File: src/rtl/mips_pkg.sv
// Shared encodings for the 5-bit-address MIPS pipeline: opcodes, R-type
// function codes, ALU operation codes and the ID/EX control bundle.
package mips_pkg;

  localparam logic [5:0] OP_RTYPE = 6'h00;
  localparam logic [5:0] OP_J     = 6'h02;
  localparam logic [5:0] OP_ADDI  = 6'h08;
  localparam logic [5:0] OP_ANDI  = 6'h0C;
  localparam logic [5:0] OP_ORI   = 6'h0D;
  localparam logic [5:0] OP_LW    = 6'h23;
  localparam logic [5:0] OP_SW    = 6'h2B;

  localparam logic [5:0] F_JR  = 6'h08;
  localparam logic [5:0] F_ADD = 6'h20;
  localparam logic [5:0] F_SUB = 6'h22;
  localparam logic [5:0] F_AND = 6'h24;
  localparam logic [5:0] F_OR  = 6'h25;
  localparam logic [5:0] F_SLT = 6'h2A;

  localparam logic [2:0] ALU_ADD = 3'd0;
  localparam logic [2:0] ALU_SUB = 3'd1;
  localparam logic [2:0] ALU_AND = 3'd2;
  localparam logic [2:0] ALU_OR  = 3'd3;
  localparam logic [2:0] ALU_SLT = 3'd4;

  // How the 16-bit immediate field is widened for execute
  typedef enum logic [1:0] {
    IMM_NONE = 2'd0,
    IMM_SIGN = 2'd1,
    IMM_ZERO = 2'd2
  } imm_kind_e;

  // Control bits carried from ID into EX
  typedef struct packed {
    logic [2:0] alu_op;
    logic       alu_src;
    logic       reg_write;
    logic       mem_read;
    logic       mem_write;
    logic       mem_to_reg;
  } idex_ctrl_t;

endpackage

File: src/rtl/register_file.sv
// 32x32 register file: two combinational read ports with write-through
// bypass, one synchronous write port, r0 hardwired to zero.
module register_file #(
  parameter int NREG = 32,
  parameter int DW   = 32
) (
  input  logic                     clk,
  input  logic                     rst_ni,
  input  logic [$clog2(NREG)-1:0]  rs_addr_i,
  input  logic [$clog2(NREG)-1:0]  rt_addr_i,
  input  logic                     we_i,
  input  logic [$clog2(NREG)-1:0]  waddr_i,
  input  logic [DW-1:0]            wdata_i,
  output logic [DW-1:0]            rs_data_o,
  output logic [DW-1:0]            rt_data_o
);

  localparam int RA = $clog2(NREG);

  logic [DW-1:0] regs_q [NREG];
  logic          rs_byp, rt_byp;

  // Storage: cleared on reset, written on the clock edge except for r0
  always_ff @(posedge clk or negedge rst_ni) begin
    if (!rst_ni) begin
      for (int i = 0; i < NREG; i++) regs_q[i] <= '0;
    end else if (we_i && (waddr_i != '0)) begin
      regs_q[waddr_i] <= wdata_i;
    end
  end

  // A write landing this cycle is forwarded so ID sees the newest value
  assign rs_byp = we_i && (waddr_i == rs_addr_i);
  assign rt_byp = we_i && (waddr_i == rt_addr_i);

  assign rs_data_o = (rs_addr_i == RA'(0)) ? '0 :
                     rs_byp ? wdata_i : regs_q[rs_addr_i];
  assign rt_data_o = (rt_addr_i == RA'(0)) ? '0 :
                     rt_byp ? wdata_i : regs_q[rt_addr_i];

endmodule

File: src/rtl/instruction_decode.sv
// ID stage: register read, field/control decode, J/JR resolution back to
// fetch, load-use stall detection and the ID/EX pipeline register.
module instruction_decode #(
  parameter int NREG = 32,
  parameter int DW   = 32,
  parameter int AW   = 5
) (
  input  logic                    clk,
  input  logic                    reset,
  input  logic [31:0]             instruction,
  input  logic [AW-1:0]           pc_4,
  input  logic                    wb_en,
  input  logic [$clog2(NREG)-1:0] wb_addr,
  input  logic [DW-1:0]           wb_data,
  output logic                    mux_ctrl,
  output logic [AW-1:0]           jp_address,
  output logic                    stall,
  output logic                    ex_valid,
  output logic [DW-1:0]           ex_rs_data,
  output logic [DW-1:0]           ex_rt_data,
  output logic [DW-1:0]           ex_imm,
  output logic [$clog2(NREG)-1:0] ex_dest,
  output logic [2:0]              ex_alu_op,
  output logic                    ex_alu_src,
  output logic                    ex_reg_write,
  output logic                    ex_mem_read,
  output logic                    ex_mem_write,
  output logic                    ex_mem_to_reg,
  output logic [AW-1:0]           ex_pc_4,
  output logic                    illegal
);

  import mips_pkg::*;

  localparam int RA = $clog2(NREG);

  function automatic logic [DW-1:0] ext_imm(input logic [15:0] imm, input imm_kind_e kind);
    case (kind)
      IMM_SIGN: ext_imm = {{(DW-16){imm[15]}}, imm};
      IMM_ZERO: ext_imm = {{(DW-16){1'b0}}, imm};
      default:  ext_imm = '0;
    endcase
  endfunction

  logic [5:0]    opcode, funct;
  logic [RA-1:0] rs_a, rt_a, rd_a;
  logic [DW-1:0] rs_data, rt_data;

  idex_ctrl_t    ctrl_dec;
  logic [RA-1:0] dest_dec;
  imm_kind_e     imm_kind;
  logic          reads_rt, is_j, is_jr, ill_dec, carries_ops;
  logic          hazard, issue;

  logic          kill_d, kill_q;
  logic          ex_valid_d, ex_valid_q;
  logic [DW-1:0] rs_d, rs_q, rt_d, rt_q, imm_d, imm_q;
  logic [RA-1:0] dest_d, dest_q;
  idex_ctrl_t    ctrl_d, ctrl_q;
  logic [AW-1:0] pc_d, pc_q;
  logic          illegal_d, illegal_q;

  assign opcode = instruction[31:26];
  assign rs_a   = instruction[25:21];
  assign rt_a   = instruction[20:16];
  assign rd_a   = instruction[15:11];
  assign funct  = instruction[5:0];

  register_file #(.NREG(NREG), .DW(DW)) u_rf (
    .clk       (clk),
    .rst_ni    (reset),
    .rs_addr_i (rs_a),
    .rt_addr_i (rt_a),
    .we_i      (wb_en),
    .waddr_i   (wb_addr),
    .wdata_i   (wb_data),
    .rs_data_o (rs_data),
    .rt_data_o (rt_data)
  );

  // Decode opcode/funct into EX control, destination, immediate form and jump type
  always_comb begin
    ctrl_dec    = '0;
    dest_dec    = '0;
    imm_kind    = IMM_NONE;
    reads_rt    = 1'b0;
    is_j        = 1'b0;
    is_jr       = 1'b0;
    ill_dec     = 1'b0;
    carries_ops = 1'b0;
    case (opcode)
      OP_RTYPE: begin
        if (instruction != 32'h0) begin
          case (funct)
            F_ADD, F_SUB, F_AND, F_OR, F_SLT: begin
              carries_ops        = 1'b1;
              reads_rt           = 1'b1;
              dest_dec           = rd_a;
              ctrl_dec.reg_write = 1'b1;
              case (funct)
                F_SUB:   ctrl_dec.alu_op = ALU_SUB;
                F_AND:   ctrl_dec.alu_op = ALU_AND;
                F_OR:    ctrl_dec.alu_op = ALU_OR;
                F_SLT:   ctrl_dec.alu_op = ALU_SLT;
                default: ctrl_dec.alu_op = ALU_ADD;
              endcase
            end
            F_JR:    is_jr   = 1'b1;
            default: ill_dec = 1'b1;
          endcase
        end
      end
      OP_ADDI, OP_ANDI, OP_ORI: begin
        carries_ops        = 1'b1;
        dest_dec           = rt_a;
        ctrl_dec.alu_src   = 1'b1;
        ctrl_dec.reg_write = 1'b1;
        imm_kind           = (opcode == OP_ADDI) ? IMM_SIGN : IMM_ZERO;
        ctrl_dec.alu_op    = (opcode == OP_ADDI) ? ALU_ADD :
                             (opcode == OP_ANDI) ? ALU_AND : ALU_OR;
      end
      OP_LW: begin
        carries_ops         = 1'b1;
        dest_dec            = rt_a;
        imm_kind            = IMM_SIGN;
        ctrl_dec.alu_src    = 1'b1;
        ctrl_dec.reg_write  = 1'b1;
        ctrl_dec.mem_read   = 1'b1;
        ctrl_dec.mem_to_reg = 1'b1;
      end
      OP_SW: begin
        carries_ops        = 1'b1;
        reads_rt           = 1'b1;
        dest_dec           = rt_a;
        imm_kind           = IMM_SIGN;
        ctrl_dec.alu_src   = 1'b1;
        ctrl_dec.mem_write = 1'b1;
      end
      OP_J:    is_j    = 1'b1;
      default: ill_dec = 1'b1;
    endcase
  end

  // Load-use hazard against the load now in EX; a killed slot never stalls
  assign hazard = ex_valid_q && ctrl_q.mem_read && (dest_q != '0) &&
                  ((dest_q == rs_a) || ((dest_q == rt_a) && reads_rt));
  assign stall  = !kill_q && hazard;
  assign issue  = !kill_q && !stall;

  assign mux_ctrl   = issue && (is_j || is_jr);
  assign jp_address = is_jr ? rs_data[AW-1:0] : instruction[AW-1:0];
  assign kill_d     = mux_ctrl;

  // Next ID/EX contents: empty bubble on kill/stall, decoded word otherwise
  always_comb begin
    ex_valid_d = 1'b0;
    rs_d       = '0;
    rt_d       = '0;
    imm_d      = '0;
    dest_d     = '0;
    ctrl_d     = '0;
    pc_d       = '0;
    illegal_d  = 1'b0;
    if (issue) begin
      ex_valid_d = 1'b1;
      pc_d       = pc_4;
      illegal_d  = ill_dec;
      if (carries_ops) begin
        rs_d   = rs_data;
        rt_d   = rt_data;
        imm_d  = ext_imm(instruction[15:0], imm_kind);
        dest_d = dest_dec;
        ctrl_d = ctrl_dec;
      end
    end
  end

  // ---- ID / EX boundary ----
  always_ff @(posedge clk or negedge reset) begin
    if (!reset) begin
      kill_q     <= 1'b0;
      ex_valid_q <= 1'b0;
      rs_q       <= '0;
      rt_q       <= '0;
      imm_q      <= '0;
      dest_q     <= '0;
      ctrl_q     <= '0;
      pc_q       <= '0;
      illegal_q  <= 1'b0;
    end else begin
      kill_q     <= kill_d;
      ex_valid_q <= ex_valid_d;
      rs_q       <= rs_d;
      rt_q       <= rt_d;
      imm_q      <= imm_d;
      dest_q     <= dest_d;
      ctrl_q     <= ctrl_d;
      pc_q       <= pc_d;
      illegal_q  <= illegal_d;
    end
  end

  assign ex_valid      = ex_valid_q;
  assign ex_rs_data    = rs_q;
  assign ex_rt_data    = rt_q;
  assign ex_imm        = imm_q;
  assign ex_dest       = dest_q;
  assign ex_alu_op     = ctrl_q.alu_op;
  assign ex_alu_src    = ctrl_q.alu_src;
  assign ex_reg_write  = ctrl_q.reg_write;
  assign ex_mem_read   = ctrl_q.mem_read;
  assign ex_mem_write  = ctrl_q.mem_write;
  assign ex_mem_to_reg = ctrl_q.mem_to_reg;
  assign ex_pc_4       = pc_q;
  assign illegal       = illegal_q;

endmodule

File: config.mk
export PLATFORM = ihp-sg13g2
export DESIGN_NAME = instruction_decode
export DESIGN_NICKNAME = d
export VERILOG_FILES = /design/src/rtl/mips_pkg.sv /design/src/rtl/register_file.sv /design/src/rtl/instruction_decode.sv
export SDC_FILE = /design/constraint.sdc
export NUM_CORES = 2
export LEC_CHECK = 0
export ABC_AREA = 1
export BUFFER_PORTS_ARGS = -buffer_cell sg13g2_buf_2
export CORE_MARGIN = 30
export CORE_UTILIZATION = 55
export CTS_CLUSTER_DIAMETER = 80
export CTS_CLUSTER_SIZE = 8
export DETAILED_ROUTE_END_ITERATION = 8
export HOLD_SLACK_MARGIN = 0.08
export PLACE_DENSITY = 0.86
export SLEW_MARGIN = 5
export SYNTH_ARGS = -nofsm -noshare
export SYNTH_HDL_FRONTEND = slang
export SYNTH_SLANG_ARGS = --single-unit
export TNS_END_PERCENT = 30
File: constraint.sdc
create_clock -name clk -period 1.4 [get_ports clk]
set_input_delay 0.21 -clock clk [delete_from_list [all_inputs] [get_ports clk]]
set_output_delay 0.21 -clock clk [all_outputs]
set_load 0.01 [all_outputs]
File: ihp-sg13g2_excerpts/config.mk
# From ihp-sg13g2/config.mk (excerpt)
# The design's config.mk overrides what is set with ?=.
export DONT_USE_CELLS += \
sg13g2_lgcp_1 \
sg13g2_sighold \
sg13g2_slgcp_1 \
sg13g2_dfrbp_2
export MIN_ROUTING_LAYER    ?= Metal2
export MAX_ROUTING_LAYER    ?= Metal5
File: ihp-sg13g2_excerpts/tech.lef
# From ihp-sg13g2/lef/sg13g2_tech.lef (excerpt)
LAYER Metal2
  TYPE ROUTING ;
  DIRECTION VERTICAL ;
  PITCH 0.48 ;
  WIDTH 0.20 ;
END Metal2
LAYER Metal3
  TYPE ROUTING ;
  DIRECTION HORIZONTAL ;
  PITCH 0.42 ;
  WIDTH 0.20 ;
END Metal3
LAYER Metal4
  TYPE ROUTING ;
  DIRECTION VERTICAL ;
  PITCH 0.48 ;
  WIDTH 0.20 ;
END Metal4
LAYER Metal5
  TYPE ROUTING ;
  DIRECTION HORIZONTAL ;
  PITCH 0.42 ;
  WIDTH 0.20 ;
END Metal5
# From ihp-sg13g2/lef/sg13g2_stdcell.lef (excerpt)
SITE CoreSite
  CLASS CORE ;
  SIZE 0.48 BY 3.78 ;
END CoreSite
File: ihp-sg13g2_excerpts/setRC.tcl
# From ihp-sg13g2/setRC.tcl (excerpt)
# Resistance in kohm and capacitance in pF, per um of wire. Final timing uses extracted values instead.
set_layer_rc -layer Metal2 -resistance 2.53519E-03 -capacitance 1.69121E-04
set_layer_rc -layer Metal3 -resistance 1.54329E-03 -capacitance 1.82832E-04
set_layer_rc -layer Metal4 -resistance 6.31424E-04 -capacitance 1.66454E-04
set_layer_rc -layer Metal5 -resistance 6.84051E-04 -capacitance 8.57431E-05
set_wire_rc -signal -resistance 2.07259E-03 -capacitance 1.73072E-04
set_wire_rc -clock -resistance 2.48603E-03 -capacitance 1.44812E-04
File: ihp-sg13g2_excerpts/cells.lib
/* Excerpt of the cell library that the flow read, with its values unchanged. It holds, for a
   selection of cell families, the type with the most instances after synthesis. Some cells of the
   worst setup path after layout are included. Some of that path's arcs have their delay table, with
   only the index points near the path's slews and loads. Other cells, attributes and tables are
   omitted. */
/* ihp-sg13g2/lib/sg13g2_stdcell_typ_1p20V_25C.lib */
library (sg13g2_stdcell_typ_1p20V_25C) {
  delay_model : table_lookup;
  capacitive_load_unit (1,pf);
  leakage_power_unit : "1pW";
  time_unit : "1ns";
  voltage_unit : "1V";
  nom_temperature : 25;
  nom_voltage : 1.2;
  operating_conditions (sg13g2_stdcell_typ_1p20V_25C) {
    process : 1;
    temperature : 25;
    voltage : 1.2;
  }
  lu_table_template (TIMING_DELAY_7x7ds1) {
    variable_1 : input_net_transition;
    variable_2 : total_output_net_capacitance;
  }
  cell (sg13g2_a21oi_1) {
    area : 9.072;
    cell_leakage_power : 114.477;
    pin (Y) {
      direction : "output";
      function : "!((A1*A2)+B1)";
      max_capacitance : 0.3;
    }
    pin (A1) {
      direction : "input";
      capacitance : 0.00301392;
      rise_capacitance : 0.00298592;
      fall_capacitance : 0.00304192;
    }
    pin (A2) {
      direction : "input";
      capacitance : 0.00304949;
      rise_capacitance : 0.00309582;
      fall_capacitance : 0.00300316;
    }
    pin (B1) {
      direction : "input";
      capacitance : 0.00287829;
      rise_capacitance : 0.0029488;
      fall_capacitance : 0.00280779;
    }
  }
  cell (sg13g2_buf_2) {
    area : 9.072;
    pin (X) {
      direction : "output";
      function : "A";
      max_capacitance : 0.6;
      timing () {
        related_pin : "A";
        timing_sense : positive_unate;
        timing_type : combinational;
        cell_fall (TIMING_DELAY_7x7ds1) {
          index_1 ("0.0186, 0.0966");
          index_2 ("0.001, 0.0468");
          values ( \
            "0.0610477, 0.122568", \
            "0.0973287, 0.160149" \
          );
        }
      }
    }
    pin (A) {
      direction : "input";
      capacitance : 0.00261926;
      rise_capacitance : 0.002663;
      fall_capacitance : 0.00257552;
    }
  }
  cell (sg13g2_inv_1) {
    area : 5.4432;
    pin (Y) {
      direction : "output";
      function : "!(A)";
      max_capacitance : 0.3;
      timing () {
        related_pin : "A";
        timing_sense : negative_unate;
        timing_type : combinational;
        cell_fall (TIMING_DELAY_7x7ds1) {
          index_1 ("0.0186, 0.0966, 0.174");
          index_2 ("0.001, 0.0234");
          values ( \
            "0.0198838, 0.0721482", \
            "0.0396842, 0.11785", \
            "0.0504068, 0.151895" \
          );
        }
      }
    }
    pin (A) {
      direction : "input";
      capacitance : 0.00286745;
      rise_capacitance : 0.0029192;
      fall_capacitance : 0.00281571;
    }
  }
  cell (sg13g2_nand2_1) {
    area : 7.2576;
    cell_leakage_power : 81.2456;
    pin (Y) {
      direction : "output";
      function : "!(A*B)";
      max_capacitance : 0.3;
      timing () {
        related_pin : "B";
        timing_sense : negative_unate;
        timing_type : combinational;
        cell_fall (TIMING_DELAY_7x7ds1) {
          index_1 ("0.0966, 0.174, 0.3294, 0.6408");
          index_2 ("0.001, 0.0234, 0.039");
          values ( \
            "0.0596944, 0.16506, 0.229528", \
            "0.0739712, 0.196359, 0.264002", \
            "0.0923331, 0.247586, 0.323694", \
            "0.116725, 0.327295, 0.421046" \
          );
        }
      }
    }
    pin (A) {
      direction : "input";
      capacitance : 0.00288593;
      rise_capacitance : 0.00292764;
      fall_capacitance : 0.00284422;
    }
    pin (B) {
      direction : "input";
      capacitance : 0.00297812;
      rise_capacitance : 0.00309603;
      fall_capacitance : 0.0028602;
    }
  }
  cell (sg13g2_nor2b_2) {
    area : 12.7008;
    pin (Y) {
      direction : "output";
      function : "!(A+!B_N)";
      max_capacitance : 0.6;
      timing () {
        related_pin : "A";
        timing_sense : negative_unate;
        timing_type : combinational;
        cell_rise (TIMING_DELAY_7x7ds1) {
          index_1 ("0.0186, 0.0966");
          index_2 ("0.001, 0.0468");
          values ( \
            "0.0307219, 0.166918", \
            "0.0513053, 0.202243" \
          );
        }
      }
    }
    pin (A) {
      direction : "input";
      capacitance : 0.00567165;
      rise_capacitance : 0.00582798;
      fall_capacitance : 0.00551533;
    }
    pin (B_N) {
      direction : "input";
      capacitance : 0.00268047;
      rise_capacitance : 0.00272502;
      fall_capacitance : 0.00263592;
    }
  }
  cell (sg13g2_o21ai_1) {
    area : 9.072;
    cell_leakage_power : 126.64;
    pin (Y) {
      direction : "output";
      function : "!((A1+A2)*B1)";
      max_capacitance : 0.3;
    }
    pin (A1) {
      direction : "input";
      capacitance : 0.00337155;
      rise_capacitance : 0.00346418;
      fall_capacitance : 0.00327892;
    }
    pin (A2) {
      direction : "input";
      capacitance : 0.0033406;
      rise_capacitance : 0.00352754;
      fall_capacitance : 0.00315366;
    }
    pin (B1) {
      direction : "input";
      capacitance : 0.00320963;
      rise_capacitance : 0.00329962;
      fall_capacitance : 0.00311964;
    }
  }
}
=== Use of the excerpt's cells after synthesis ===
{| class="wikitable"
|+ Cells by type
! library cell !! number !! area (um2)
|-
| nand2_1 || 1349 || 9790.5
|-
| o21ai_1 || 1267 || 11494.2
|-
| a21oi_1 || 1134 || 10287.6
|-
| inv_1 || 377 || 2052.1
|-
| buf_2 || 334 || 3030.0
|-
| other types (27) || 3015 || 72484.3
|-
| all cells || 7476 || 109138.8
|}

=== Cell delays on the worst setup path of the routed design ===
With extracted wires. A load is pins plus wire; the timer also models wire resistance, so a delay can differ from the table's value at that load.

* Path kind: in2out
* Input arrival: 0.2100 ns

{| class="wikitable"
|+ Arc by arc
! library cell !! timing arc !! transitions !! wire delay to the input (ns) !! slew at the input (ns) !! output load (pF) !! cell delay (ns)
|-
| buf_2 || A->X || fall->fall || 0.0001 || 0.0002 || 0.0405 || 0.1042
|-
| buf_2 || A->X || fall->fall || 0.0018 || 0.0742 || 0.0097 || 0.0987
|-
| nor2_2 || B->Y || fall->rise || 0.0001 || 0.0291 || 0.0337 || 0.1339
|-
| buf_8 || A->X || rise->rise || 0.0005 || 0.1528 || 0.0340 || 0.1248
|-
| buf_2 || A->X || rise->rise || 0.0002 || 0.0354 || 0.0210 || 0.0948
|-
| inv_1 || A->Y || rise->fall || 0.0001 || 0.0529 || 0.0137 || 0.0645
|-
| nor2b_2 || A->Y || fall->rise || 0.0002 || 0.0537 || 0.0126 || 0.0759
|-
| nor4_2 || D->Y || rise->fall || 0.0002 || 0.0719 || 0.0169 || 0.0633
|-
| nor3_2 || A->Y || fall->rise || 0.0004 || 0.0562 || 0.0171 || 0.1543
|-
| nand2_2 || B->Y || rise->fall || 0.0004 || 0.1404 || 0.0068 || 0.0806
|-
| o21ai_1 || A2->Y || fall->rise || 0.0001 || 0.0450 || 0.0200 || 0.2043
|-
| nand2_1 || B->Y || rise->fall || 0.0004 || 0.2252 || 0.0080 || 0.1216
|-
| nand2_2 || A->Y || fall->rise || 0.0001 || 0.0790 || 0.0148 || 0.0602
|-
| buf_8 || A->X || rise->rise || 0.0003 || 0.0489 || 0.0171 || 0.0768
|}

* Data arrival time: 1.6730 ns
* Data required time: 1.1900 ns
* Slack: -0.4830 ns

==> summary.md <==
| Metric | Value |
|---|---|
| Status | finished with violations |
| Violations in the final reports | fanout limit, setup timing |
| GRT Residual Overflow | 0 |
| Critical-path maximum fanout | 3 |
| Critical path endpoint category | output port |
| Floorplan die width | 505 um |
| Detailed-route via count | 70.2k |
| Number of H-tree branching levels | 5 |
| Starting density of the core | 55.5% |
| Total wire length after detailed routing | 375 mm |
| Detail Route Antenna Nets | 0 |
| Synthesized flop and latch total | 1093 |
| Unrepaired setup endpoints after global routing | true |
| Layout cell share with drive strength beyond 1 | 16.9% |
| Number of violations of the max-capacitance limit | 0 |
| Final clock period utilization by the worst path | 134% |
| Total Routing Usage GR | 17.9% |
| Synth unique cells | 32 |
| Clock buffers created by TritonCTS | 189 |
| Kind of start point of the critical path | input port |
| Placement Setup Slack | -513 ps |
| Highest achievable clock rate | 0.531 GHz |
| Die H | 505 um |
| Detailed-routing iteration count for the pre-antenna-repair pass | 6 |
| Average detailed-routed wire length per instance | 41.8 um |
| Wire length of the first global-routing pass | 528 mm |
| Net count reported at finish | 9016 |
| Setup ws final | -483 ps |
| Clock-pin slew reported for the worst setup and hold paths after clock tree synthesis | 20 ps |
| Weighted congestion reported at the end of routability-driven placement | 0.602 |
| Count of cells along the worst register-to-register path | 12 |
| Final standard cell area without fillers | 135000 um2 |
| Area of the mapped netlist | 109000 um2 |
| Worst Setup Path Type | in -> out |
| Violation count after the first detailed-route iteration | 8905 |
| Clock insertion delay at the later pin of the skew report | 430 ps |
| Total design power | 96.5 mW |
| Highest-delay cell along the critical path | o21ai_1 |
| Final number of hold-violating endpoints | 0 |
| Worst hold slack | 240 ps |
| YS warnings | 1 |
| Post-synth top area cell | dfrbpq_1 |
| Count of buffers inserted at the top-level ports | 199 |
| Number of antenna violations at the first check in global routing | 1 |
| Setup TNS | -19030 ps |
| Buffer depth of the longest clock path | 4 |
| Main flop type after synthesis | dfrbpq_1 |
| Final critical delay including setup and external delays | 1880 ps |
| Clock tree from TritonCTS | built |
| FF+latch area | 53600 um2 |
| Worst setup endpoint | jp_address[1] |
| Count of fill cells added during filler insertion | 8054 |
| Destination of the worst register-to-register timing path | ex_rt_data[2]$_DFF_PN0_ |
| Placement row count | 117 |
| Max IR drop VDD | 22300 uV |
| Clock Skews | 19.8 ps |
| Area occupied by multi-input gates | 45600 um2 |
| Die ar. | 256000 um2 |
| Leading cell type in the layout, fill and taps excluded | nand2_1 |
| Slew HR | 80.3% |
| Critical path, cell by cell | buf_2 -> buf_2 -> nor2_2 -> buf_8 -> buf_2 -> inv_1 -> nor2b_2 -> nor4_2 -> nor3_2 -> nand2_2 -> o21ai_1 -> nand2_1 -> nand2_2 -> buf_8 |
| Instance area at placement | 123000 um2 |
| Sequential share of the synthesized area | 49.1% |
| Worst-case register-to-register setup slack | -310 ps |
| Count of cell instances traversed by the critical path | 14 |
| Drt via density | 7.83 |
| Tightest Pin Transition | 494 ps |
| Stage delay of the slowest cell on the critical path | 200 ps |
| Num tapcells | 0 |
| Worst path arrival time | 1670 ps |
| HPWL after DPL | 267 mm |
| Number of standard cells after synthesis | 7476 |
| Crit path max-delay family | simple AND/OR/NAND/NOR gates |
| Drc violations | 0 |
| Synthesized area per cell | 14.6 um2 |
| Min-delay worst type | in -> reg |
| I/O pin total | 200 |
| Worst reg2reg startpoint | ex_dest[4]$_DFF_PN0_ |
| Max-fanout violation count | 1 |
| Final setup violation count | 110 |
| Top post-synthesis cells by area | dfrbpq_1, o21ai_1, a21oi_1 |
| Hold_sp | instruction[2] |
| Vias in the first global route | 63.3k |
| Number of nets produced by synthesis | 7553 |
| Power per unit of standard cell area | 714 nW/um2 |
| Critical path buffer and inverter count | 6 |
| CTS Root Cell | buf_16 |
| Most frequent CP cell | buf_2 |
| Core area | 197000 um2 |
| Number of slew-limit violations in the final report | 0 |
| Highest-count cells in the layout ignoring fill and taps | nand2_1, o21ai_1, a21oi_1, dfrbpq_1, buf_1 |
| Area Growth Syn to Fin | 23.9% |
| Largest net degree at the start of global routing | 17 |
| Required time of the critical path | 1190 ps |
| Fraction of synthesized cell area taken by the top area cell type | 49.1% |
| Standby leakage power | 5190 nW |
| CTS sink cnt | 1093 |
| Origin of the worst setup path | instruction[21] |
-- registers in the layout, indices dropped and copies added, names as in the netlist --
register / cells
ex_mem_read: 1
u_rf.regs_q: 992
kill_q: 1
ex_imm: 17
ex_alu_op: 3
illegal: 1
ex_mem_write: 1
ex_pc_4: 5
ex_dest: 5
ex_rs_data: 32
ex_reg_write: 1
ex_valid: 1
ex_rt_data: 32
ex_alu_src: 1
-- area by class of cell --
cell class | instances | area share (%)
clock buffers | 203 | 6.79
repair buffers | 2026 | 18.2
multi-input cells | 5237 | 33.7
diodes | 2 | 0.00805
flip-flops and latches | 1093 | 39.6
inverters | 392 | 1.65
clock inverters | 10 | 0.0510
-- how the worst min path moves through the flow --
stage                                   end  slack (ps)  cells after the start
6_report             ex_alu_op[1]$_DFF_PN0_         240                      6
3_3_place_gp   u_rf.regs_q[912]$_DFFE_PN0P_         280                      2
3_5_place_dp   u_rf.regs_q[452]$_DFFE_PN0P_         280                      2
2_1_floorplan  u_rf.regs_q[452]$_DFFE_PN0P_         270                      2
4_1_cts                ex_dest[4]$_DFF_PN0_          80                      5
5_1_grt               ex_mem_read$_DFF_PN0_         130                      6
-- kinds of logic (layout without fill, tap and decap cells) --
group,Yosys count,count (layout),synth area share [%]
xor gates and xnor gates,12,12,0.160
DFF,1093,1093,49.1
other,0,2,0
buffers and inverters,1146,2631,9.66
muxes,1,1,0.0166
and+or+nand+nor,2557,2557,18.4
AOI/OAI and AO/OA,2667,2667,22.7
-- power breakdown --
| part | switching [mW] | internal [mW] |
|---|---|---|
| sequential | 3.19 | 49.7 |
| clock | 10.6 | 21.1 |
| combinational | 7.39 | 4.64 |
| total | 21.1 | 75.4 |
-- tightest hold or removal path, stage by stage --
cell	delay, ps
buf_2	80
nand3_1	70
buf_1	70
inv_1	60
nand2_1	50
a21oi_1	60
-- synth_stat cells, types with 73 or more instances --
cell type / instances
a21oi_1: 1134
a22oi_1: 217
buf_1: 171
buf_2: 334
buf_4: 198
dfrbpq_1: 1093
inv_1: 377
nand2_1: 1349
nand2b_1: 95
nand3_1: 400
nor2_1: 490
nor2b_1: 73
nor3_1: 75
o21ai_1: 1267
-- what timing repair did --
action,in CTS,in global routing
hold endpoints to repair,147,0
pin swaps,44,33
endpoints found under the setup margin,33,103
resized for setup,153,107
hold buffers,61,0
setup buffers,32,26
-- metrics by stage --
step	util, %	std cells
final	68.7	8963
after global routing	68.7	8961
after CTS	68.4	8948
after detailed placement	62.7	8646
after global placement	62.7	8644
after floorplan	-	7476
-- per-layer routing --
metal	vias to the layer above	GRT usage, %	wire, um
Metal3	8057	27.4	156000
Metal4	645	5.47	67800
Metal5	-	0.702	7490
Metal2	32323	39.7	143000
Metal1	29169	-	-
No activity file was read; power rests on OpenSTA's default activity.
